`src/rtl/minroot_job_ctrl.sv`:
```
// minroot_job_ctrl: accepts one MinRoot job, drives an external iteration engine and returns its result.
// Optional watchdog on engine progress: define MINROOT_JOB_TIMEOUT_EN.
package mrt_pkg;
    localparam int PolyW = 32;
    localparam int IterW = 16;
    typedef logic [PolyW-1:0] poly_t;
    typedef logic [IterW-1:0] IterBits;
endpackage

module minroot_job_ctrl #(
    parameter int unsigned TimeoutCycles = 4096
) (
    input  logic             clk_i,
    input  logic             rst_ni,
    input  logic             job_valid_i,
    output logic             job_ready_o,
    input  mrt_pkg::poly_t   job_x_i,
    input  mrt_pkg::poly_t   job_y_i,
    input  mrt_pkg::IterBits job_start_iter_i,
    input  mrt_pkg::IterBits job_iters_i,
    output logic             res_valid_o,
    input  logic             res_ready_i,
    output mrt_pkg::poly_t   res_x_o,
    output mrt_pkg::poly_t   res_y_o,
    output mrt_pkg::IterBits res_iter_o,
    output logic [1:0]       res_status_o,
    input  logic             abort_i,
    output logic             busy_o,
    output logic             eng_start_o,
    output mrt_pkg::IterBits eng_starting_iter_o,
    output mrt_pkg::IterBits eng_iters_o,
    output mrt_pkg::poly_t   eng_x_o,
    output mrt_pkg::poly_t   eng_y_o,
    input  mrt_pkg::poly_t   eng_x_i,
    input  mrt_pkg::poly_t   eng_y_i,
    input  mrt_pkg::IterBits eng_cur_iter_i,
    input  logic             eng_iter_done_i
);
    import mrt_pkg::*;

    localparam logic [1:0] StOk      = 2'b00;
    localparam logic [1:0] StAbort   = 2'b01;
    localparam logic [1:0] StTimeout = 2'b10;

    typedef enum logic [2:0] {IDLE, LAUNCH, RUN, DRAIN, RESP} state_e;

    state_e     state_q, state_d;
    poly_t      hx_q, hx_d, hy_q, hy_d;
    IterBits    hstart_q, hstart_d, hiters_q, hiters_d;
    poly_t      rx_q, rx_d, ry_q, ry_d;
    IterBits    riter_q, riter_d;
    logic [1:0] rstat_q, rstat_d;
    logic       done_hit, wd_hit;

`ifdef MINROOT_JOB_TIMEOUT_EN
    logic [31:0] wd_q, wd_d;
    logic        wd_active;

    assign wd_active = (state_q == RUN) || (state_q == DRAIN);
    assign wd_d      = (eng_start_o || eng_iter_done_i) ? '0 : wd_active ? wd_q + 32'd1 : wd_q;
    // Fires one cycle early so RESP appears exactly TimeoutCycles after the last progress event.
    assign wd_hit    = wd_active && !eng_iter_done_i && (wd_q == TimeoutCycles - 32'd2);

    always_ff @(posedge clk_i or negedge rst_ni) begin
        if (!rst_ni) wd_q <= '0;
        else         wd_q <= wd_d;
    end
`else
    localparam int unsigned unused_timeout_cycles = TimeoutCycles;
    assign wd_hit = 1'b0;
`endif

    assign done_hit            = eng_iter_done_i && (eng_cur_iter_i > hiters_q);
    assign job_ready_o         = rst_ni && (state_q == IDLE);
    assign busy_o              = state_q != IDLE;
    assign eng_start_o         = state_q == LAUNCH;
    assign res_valid_o         = state_q == RESP;
    assign res_x_o             = rx_q;
    assign res_y_o             = ry_q;
    assign res_iter_o          = riter_q;
    assign res_status_o        = rstat_q;
    assign eng_x_o             = hx_q;
    assign eng_y_o             = hy_q;
    assign eng_starting_iter_o = hstart_q;
    assign eng_iters_o         = hiters_q;

    always_comb begin
        state_d  = state_q;
        hx_d     = hx_q;
        hy_d     = hy_q;
        hstart_d = hstart_q;
        hiters_d = hiters_q;
        rx_d     = rx_q;
        ry_d     = ry_q;
        riter_d  = riter_q;
        rstat_d  = rstat_q;
        case (state_q)
            IDLE: begin
                if (job_valid_i && job_ready_o) begin
                    hx_d     = job_x_i;
                    hy_d     = job_y_i;
                    hstart_d = job_start_iter_i;
                    hiters_d = job_iters_i;
                    if (job_iters_i >= job_start_iter_i) begin
                        state_d = LAUNCH;
                    end else begin
                        rx_d    = job_x_i;
                        ry_d    = job_y_i;
                        riter_d = job_start_iter_i;
                        rstat_d = StOk;
                        state_d = RESP;
                    end
                end
            end
            LAUNCH: begin
                hiters_d = abort_i ? '0 : hiters_q;
                state_d  = abort_i ? DRAIN : RUN;
            end
            RUN: begin
                if (done_hit) begin
                    rx_d    = eng_x_i;
                    ry_d    = eng_y_i;
                    riter_d = eng_cur_iter_i;
                    rstat_d = StOk;
                    state_d = RESP;
                end else if (abort_i) begin
                    hiters_d = '0;
                    state_d  = DRAIN;
                end else if (wd_hit) begin
                    hiters_d = '0;
                    rx_d     = hx_q;
                    ry_d     = hy_q;
                    riter_d  = hstart_q;
                    rstat_d  = StTimeout;
                    state_d  = RESP;
                end
            end
            DRAIN: begin
                if (eng_iter_done_i) begin
                    rx_d    = eng_x_i;
                    ry_d    = eng_y_i;
                    riter_d = eng_cur_iter_i;
                    rstat_d = StAbort;
                    state_d = RESP;
                end else if (wd_hit) begin
                    rx_d    = hx_q;
                    ry_d    = hy_q;
                    riter_d = hstart_q;
                    rstat_d = StTimeout;
                    state_d = RESP;
                end
            end
            RESP:    state_d = res_ready_i ? IDLE : RESP;
            default: state_d = IDLE;
        endcase
    end

    always_ff @(posedge clk_i or negedge rst_ni) begin
        if (!rst_ni) begin
            state_q  <= IDLE;
            hx_q     <= '0;
            hy_q     <= '0;
            hstart_q <= '0;
            hiters_q <= '0;
            rx_q     <= '0;
            ry_q     <= '0;
            riter_q  <= '0;
            rstat_q  <= '0;
        end else begin
            state_q  <= state_d;
            hx_q     <= hx_d;
            hy_q     <= hy_d;
            hstart_q <= hstart_d;
            hiters_q <= hiters_d;
            rx_q     <= rx_d;
            ry_q     <= ry_d;
            riter_q  <= riter_d;
            rstat_q  <= rstat_d;
        end
    end
endmodule

```
`config.mk`:
```
export PLATFORM = ihp-sg13g2
export DESIGN_NAME = minroot_job_ctrl
export DESIGN_NICKNAME = d
export VERILOG_FILES = /design/src/rtl/minroot_job_ctrl.sv
export SDC_FILE = /design/constraint.sdc
export NUM_CORES = 1
export LEC_CHECK = 0
export CORE_AREA = 18 18 176 179
export DETAILED_ROUTE_END_ITERATION = 12
export DIE_AREA = 0 0 194 197
export DONT_BUFFER_PORTS = 1
export PLACE_DENSITY = 0.85
export SYNTH_ARGS = -nofsm -noshare
export SYNTH_HDL_FRONTEND = slang
export SYNTH_SLANG_ARGS = --single-unit
```
`constraint.sdc`:
```
create_clock -name clk_i -period 2.5 [get_ports clk_i]
set_input_delay 0.25 -clock clk_i [delete_from_list [all_inputs] [get_ports clk_i]]
set_output_delay 0.25 -clock clk_i [all_outputs]
set_load 0.005 [all_outputs]
```
==> run summary, run 1 <==
Clk_skew: 7.24 ps
R2r endpoint: eng_x_o[2]$_DFFE_PN0P_
Max transition margin: 81.4%
Synth Register Bits: 180
Starting density of the core: 64.0%
Total CTS buffers: 49
Tap cells: 0
Synth-to-Final Area Change: 15.4%
Data arrival, critical path: 2470 ps
PortBufs: 0
Least-Margin Pin Slew: 467 ps
Unrepaired setup endpoints after global routing: false
Placer Congestion: 0.593
Final Routed Wirelength: 40.0 mm
Syn nets: 878
Fin util: 73.8%
Crit Path Max Fanout: 8
Sum Neg Setup Slack: 0 ps
Pwr dens: 734 nW/µm²
Global-route wire length before repair: 54.2 mm
Final #Nets: 998
Layout cell share with drive strength beyond 1: 12.8%
Drt first-iter violations: 486
CTS tree: built
YS warnings: 1
Post-Syn Area per Cell: 23.0 µm²
Overall Global Routing Usage: 12.8%
Min Tclk post-route: 2230 ps
Final hold slack: -5.54 ps
Fillcell total: 897
CORE AREA: 25000 µm²
# Max-Cap Violations: 0
P_leak: 588 nW
Worst reg-to-reg path cell count: 7
Yosys cell types: 32
Clock buffer depth: 3
Worst Path Required: 2740 ps
Grt ovf: 0
Most common cell after layout, fill and taps aside: mux2_1
Crit-path max cell delay: 360 ps
Largest net degree at the start of global routing: 183
HP Class: input pin to async pin
Antenna cells: 0
Routed length per instance: 48.5 µm
Antenna violations before repair: 0
Worst skew pair latency: 370 ps
Root buf cell: buf_8
Crit-path cells: nor2_1 -> nand2b_1 -> nor2_1 -> buf_1 -> buf_1 -> buf_1 -> mux2_1
Io pins: 364
FF-to-FF setup slack: 270 ps
Worst-path clk slew: 30 ps
Post-CTS sizing: 0
Final setup viols: 0
Post-Syn Area: 16000 µm²
Yosys top cell area share: 55.2%
Most frequent cells in the layout: 200 x mux2_1, 180 x dfrbpq_1, 62 x dlygate4sd3_1, 48 x mux2_2, 40 x inv_1
Post-CTS Setup Inserts: 0
Post-DP HPWL: 27.9 mm
Syn Inst Count: 696
Vias in the first global route: 6142
Synth top area cells: dfrbpq_1 55%, mux2_1 23%, mux2_2 6.0%
Register area share after synthesis: 55.2%
Area of the die: 38200 µm²
Cell row count: 42
Startpoint Class: flop
Slowest cell on the critical path: nor2_1
Leading area contributor after synthesis: dfrbpq_1
DR vias/cell: 7.57
Maximum vdd ir drop: 12.1 mV
Failing checks: hold timing, fanout limit
Fin. Hold Viols: 7
Detail Route Antenna Nets: 0
Routed vias: 6250
Reg-to-Reg Start: state_q[1]$_DFFE_PN0P_
# DRC: 0
Clock tree sinks: 180
Die width: 194 µm
CP Class: flop to flop
Max-slew violations: 0
CP endpoint kind: flop
Max-fanout violation count: 1
Depth of the CTS H-tree: 5
Final worst-path cycle share: 89.1%
Status: finished with violations
Cts hold-fix bufs: 39
Fmax: 449 MHz
First-pass DRT Iterations: 4
Die height: 197 µm
CP most frequent cell: buf_1
## where the power goes
part / internal [mW] / switching [mW]
Combinational: 2.27 / 1.46
Clock: 1.91 / 0.945
Sequential: 5.99 / 0.964
Total: 10.2 / 3.37
## worst max-delay path, delay by kind of cell, from the launching register on
| family | cells | cell delay [ps] |
|---|---|---|
| buf+inv | 3 | 850 |
| flops | 1 | 240 |
| mux | 1 | 230 |
| simple gates | 3 | 780 |
## per-layer routing
layer / wire length (µm) / track usage [%] / share of wire, %
Metal3: 16700 / 18.7 / 42
Metal4: 1350 / 0.524 / 3.4
Metal5: 41 / 0 / 0.10
Metal2: 21900 / 33.4 / 55
## Yosys cell counts (all sizes together)
| library cell | number |
|---|---|
| or3 | 1 |
| nor2 | 30 |
| a221oi | 15 |
| xor2 | 8 |
| xnor2 | 6 |
| nor3 | 5 |
| nand3 | 4 |
| and3 | 2 |
| a21oi | 13 |
| a22oi | 2 |
| and4 | 1 |
| nor2b | 19 |
| o21ai | 31 |
| nor4 | 3 |
| nand3b | 2 |
| or2 | 1 |
| or4 | 3 |
| mux2 | 248 |
| buf | 37 |
| tielo | 1 |
| inv | 28 |
| nand2b | 24 |
| and2 | 9 |
| nand2 | 19 |
| dfrbpq | 180 |
| nand4 | 4 |
## logic make-up (layout without fill, tap and decap cells)
group | count (synthesis) | in the layout | synth area share [%]
buffers and inverters | 65 | 195 | 3.78
and+or+nand+nor | 127 | 127 | 7.07
muxes | 248 | 248 | 28.7
AOI/OAI and AO/OA | 61 | 61 | 3.99
other | 1 | 1 | 0.0454
DFF | 180 | 180 | 55.2
xor gates and xnor gates | 14 | 14 | 1.27
## stage by stage
step | setup WS (ps) | instances | power (mW) | cell area (µm²)
after floorplan | 835 | 696 | 9.65 | 16000
after global placement | 466 | 703 | 10.3 | 15900
after detailed placement | 325 | 703 | 10.5 | 15900
after CTS | 367 | 803 | 13.4 | 18100
after global routing | 109 | 826 | 14.0 | 18500
final | 273 | 826 | 13.5 | 18500
## registers in the layout, indices dropped and copies added (netlist names)
signal and count:
eng_iters_o 16, eng_starting_iter_o 16, eng_x_o 32, eng_y_o 32
res_iter_o 16, res_status_o 1, res_x_o 32, res_y_o 32
state_q 3
## worst max-delay path by stage
stage | cells after the start | end | start | slack [ps]
after CTS | 7 | eng_x_o[10]$_DFFE_PN0P_ | state_q[1]$_DFFE_PN0P_ | 370
after global placement | 7 | eng_x_o[17]$_DFFE_PN0P_ | state_q[1]$_DFFE_PN0P_ | 470
final | 7 | eng_x_o[2]$_DFFE_PN0P_ | state_q[1]$_DFFE_PN0P_ | 270
after global routing | 7 | eng_x_o[16]$_DFFE_PN0P_ | state_q[1]$_DFFE_PN0P_ | 110
after detailed placement | 8 | eng_x_o[18]$_DFFE_PN0P_ | rst_ni | 320
after floorplan | 10 | res_iter_o[13]$_DFFE_PN0P_ | eng_cur_iter_i[14] | 840
## cell type report
| type | instances | area (µm²) | area share, % |
|---|---|---|---|
| flip-flops and latches | 180 | 8820 | 47.8 |
| multi-input cells | 450 | 6560 | 35.5 |
| clock buffers | 49 | 1500 | 8.15 |
| repair buffers | 106 | 1340 | 7.29 |
| inverters | 28 | 152 | 0.826 |
| clock inverters | 12 | 65.3 | 0.354 |
| tie cells | 1 | 7.26 | 0.0393 |
Power figures use the tool's default switching activity.
==> run 2, diff against run 1 <==
PLACE_DENSITY = 0.83   (was 0.85)
==> run summary, run 2 (same netlist as run 1, synthesis figures left out) <==
Final Routed Wirelength: 38.9 mm (-2.7%)
Die height: 197 µm (unchanged)
Max-slew violations: 0 (unchanged)
Starting density of the core: 64.0% (unchanged)
Maximum vdd ir drop: 6.53 mV (-46%)
HP Class: input pin to async pin
Routed length per instance: 46.0 µm (-5.0%)
CP most frequent cell: buf_1
Worst Path Required: 2750 ps (about the same)
CORE AREA: 25000 µm² (unchanged)
First-pass DRT Iterations: 5 (+1)
Post-DP HPWL: 28.1 mm (+0.57%)
Fillcell total: 896 (-0.11%)
Startpoint Class: flop
# Max-Cap Violations: 0 (unchanged)
Wire length on Metal3: 17.1 mm (+1.9%)
Worst skew pair latency: 380 ps (about the same)
Layout cell share with drive strength beyond 1: 12.3% (-0.54 points)
Wl on Metal2: 20.8 mm (-5.1%)
Data arrival, critical path: 2420 ps (-50 ps)
Vias in the first global route: 6244 (+1.7%)
Slowest cell on the critical path: dfrbpq_1
Crit-path max cell delay: 240 ps (-120 ps)
Antenna violations before repair: 0 (unchanged)
Detail Route Antenna Nets: 0 (unchanged)
CTS tree: built
Final hold slack: -9.02 ps (-3.47 ps)
Crit Path Max Fanout: 8 (unchanged)
Clock tree sinks: 180 (unchanged)
Post-CTS Setup Inserts: 0 (unchanged)
Most frequent cells in the layout: 200 x mux2_1, 180 x dfrbpq_1, 76 x dlygate4sd3_1, 48 x mux2_2, 45 x buf_1
DR vias/cell: 7.36 (-2.7%)
Io pins: 364 (unchanged)
PortBufs: 0 (unchanged)
Depth of the CTS H-tree: 5 (unchanged)
Setup slack after placement: 358 ps (+33.1 ps)
Sum Neg Setup Slack: 0 ps (unchanged)
Crit-path cells: xor2_1 -> nor4_2 -> nand4_1 -> nor2_1 -> a221oi_1 -> or4_1 -> o21ai_1 -> buf_1 -> buf_1 -> mux2_2
Drt first-iter violations: 364 (-25%)
P_leak: 573 nW (-2.5%)
Metal4 Routed Length: 1.09 mm (-19%)
Root buf cell: buf_8
Most common cell after layout, fill and taps aside: mux2_1
Tap cells: 0 (unchanged)
Antenna cells: 0 (unchanged)
Clk_skew: 15.1 ps (+7.85 ps)
Fmax: 461 MHz (+2.7%)
Cell Count, Final, Fillers Out: 846 (+2.4%)
Global-route wire length before repair: 53.6 mm (-1.2%)
Die width: 194 µm (unchanged)
Synth-to-Final Area Change: 17.1%
CP Class: flop to flop
Final worst-path cycle share: 86.8% (-2.3 points)
Total CTS buffers: 49 (unchanged)
Final setup viols: 0 (unchanged)
Largest net degree at the start of global routing: 183 (unchanged)
Status: finished with violations
Max-fanout violation count: 1 (unchanged)
Min Tclk post-route: 2170 ps (-58.0 ps)
Failing checks: hold timing, fanout limit
Unrepaired setup endpoints after global routing: false
Final Worst Setup Slack: 331 ps (+58.0 ps)
Placer Congestion: 0.594 (+0.10%)
Max transition margin: 79.8% (-1.6 points)
Cells after DPL: 709 (+0.85%)
Worst-path clk slew: 30 ps (about the same)
Post-CTS sizing: 0 (unchanged)
# DRC: 0 (unchanged)
Pwr dens: 722 nW/µm² (-1.6%)
Overall Global Routing Usage: 12.6% (-0.18 points)
Worst reg-to-reg path cell count: 10 (+3)
Fin. Hold Viols: 18 (+11)
CP endpoint kind: flop
Clock buffer depth: 3 (unchanged)
Routed vias: 6226 (-0.38%)
Least-Margin Pin Slew: 507 ps (+40.0 ps)
Area of the die: 38200 µm² (unchanged)
Cell row count: 42 (unchanged)
Grt ovf: 0 (unchanged)
Final #Nets: 1018 (+2.0%)
-- run 2: final timing paths --
kind | end | from | slack [ps]
setup reg to reg | res_x_o[29]$_DFFE_PN0P_ | eng_iters_o[14]$_DFFE_PN0P_ | 330
hold reg to reg | res_iter_o[9]$_DFFE_PN0P_ | res_iter_o[9]$_DFFE_PN0P_ | 330
min in group clk_i | eng_starting_iter_o[8]$_DFFE_PN0P_ | job_start_iter_i[8] | 20
setup / recovery | res_x_o[29]$_DFFE_PN0P_ | eng_iters_o[14]$_DFFE_PN0P_ | 330
max in group asynchronous | eng_starting_iter_o[9]$_DFFE_PN0P_ | rst_ni | 2120
hold / removal | eng_starting_iter_o[11]$_DFFE_PN0P_ | rst_ni | -9
-- run 2: area by class of cell --
cell class	count	area [µm²]	area share, %
inverter	28	152	0.814
timing repair buffer	126	1610	8.62
multi-input combinational	450	6560	35.0
clock buffer	49	1500	8.04
tie	1	7.26	0.0388
sequential	180	8820	47.1
clock inverter	12	65.3	0.349
-- run 2: what timing repair did --
item,4_1_cts,5_1_grt
setup endpoints to repair,0,0
hold endpoints to repair,46,30
hold buffers,46,30
-- run 2: power breakdown --
part	internal, mW	total [mW]	switching [mW]
clock	1.91	2.86	0.950
combinational	2.29	3.72	1.43
sequential	5.99	6.94	0.945
-- run 2: worst max-delay path: cells and delay by family, from the launching register on --
kind                   cells  cell delay, ps
AND/OR/NAND/NOR            4             770
XOR/XNOR                   1             130
buffers and inverters      2             480
AO/OA/AOI/OAI              2             220
flip-flops                 1             240
multiplexers               1             220
-- run 2: per-stage QoR --
| step | utilization (%) | cell area, µm² | hold slack, ps | power, mW |
|---|---|---|---|---|
| 2_1_floorplan | - | 16000 | 269 | 9.65 |
| 3_3_place_gp | 63.6 | 15900 | 328 | 10.3 |
| 3_5_place_dp | 63.6 | 15900 | 329 | 10.5 |
| 4_1_cts | 72.9 | 18200 | 0.239 | 13.4 |
| 5_1_grt | 74.9 | 18700 | -10.8 | 14.0 |
| 6_report | 74.9 | 18700 | -9.02 | 13.5 |
-- run 2: routing by layer --
metal	part of all wire (%)	vias up	GRT usage, %
Metal3	44	209	19.7
Metal5	0.015	-	0
Metal2	53	3122	31.7
Metal1	-	2893	-
Metal4	2.8	2	0.194
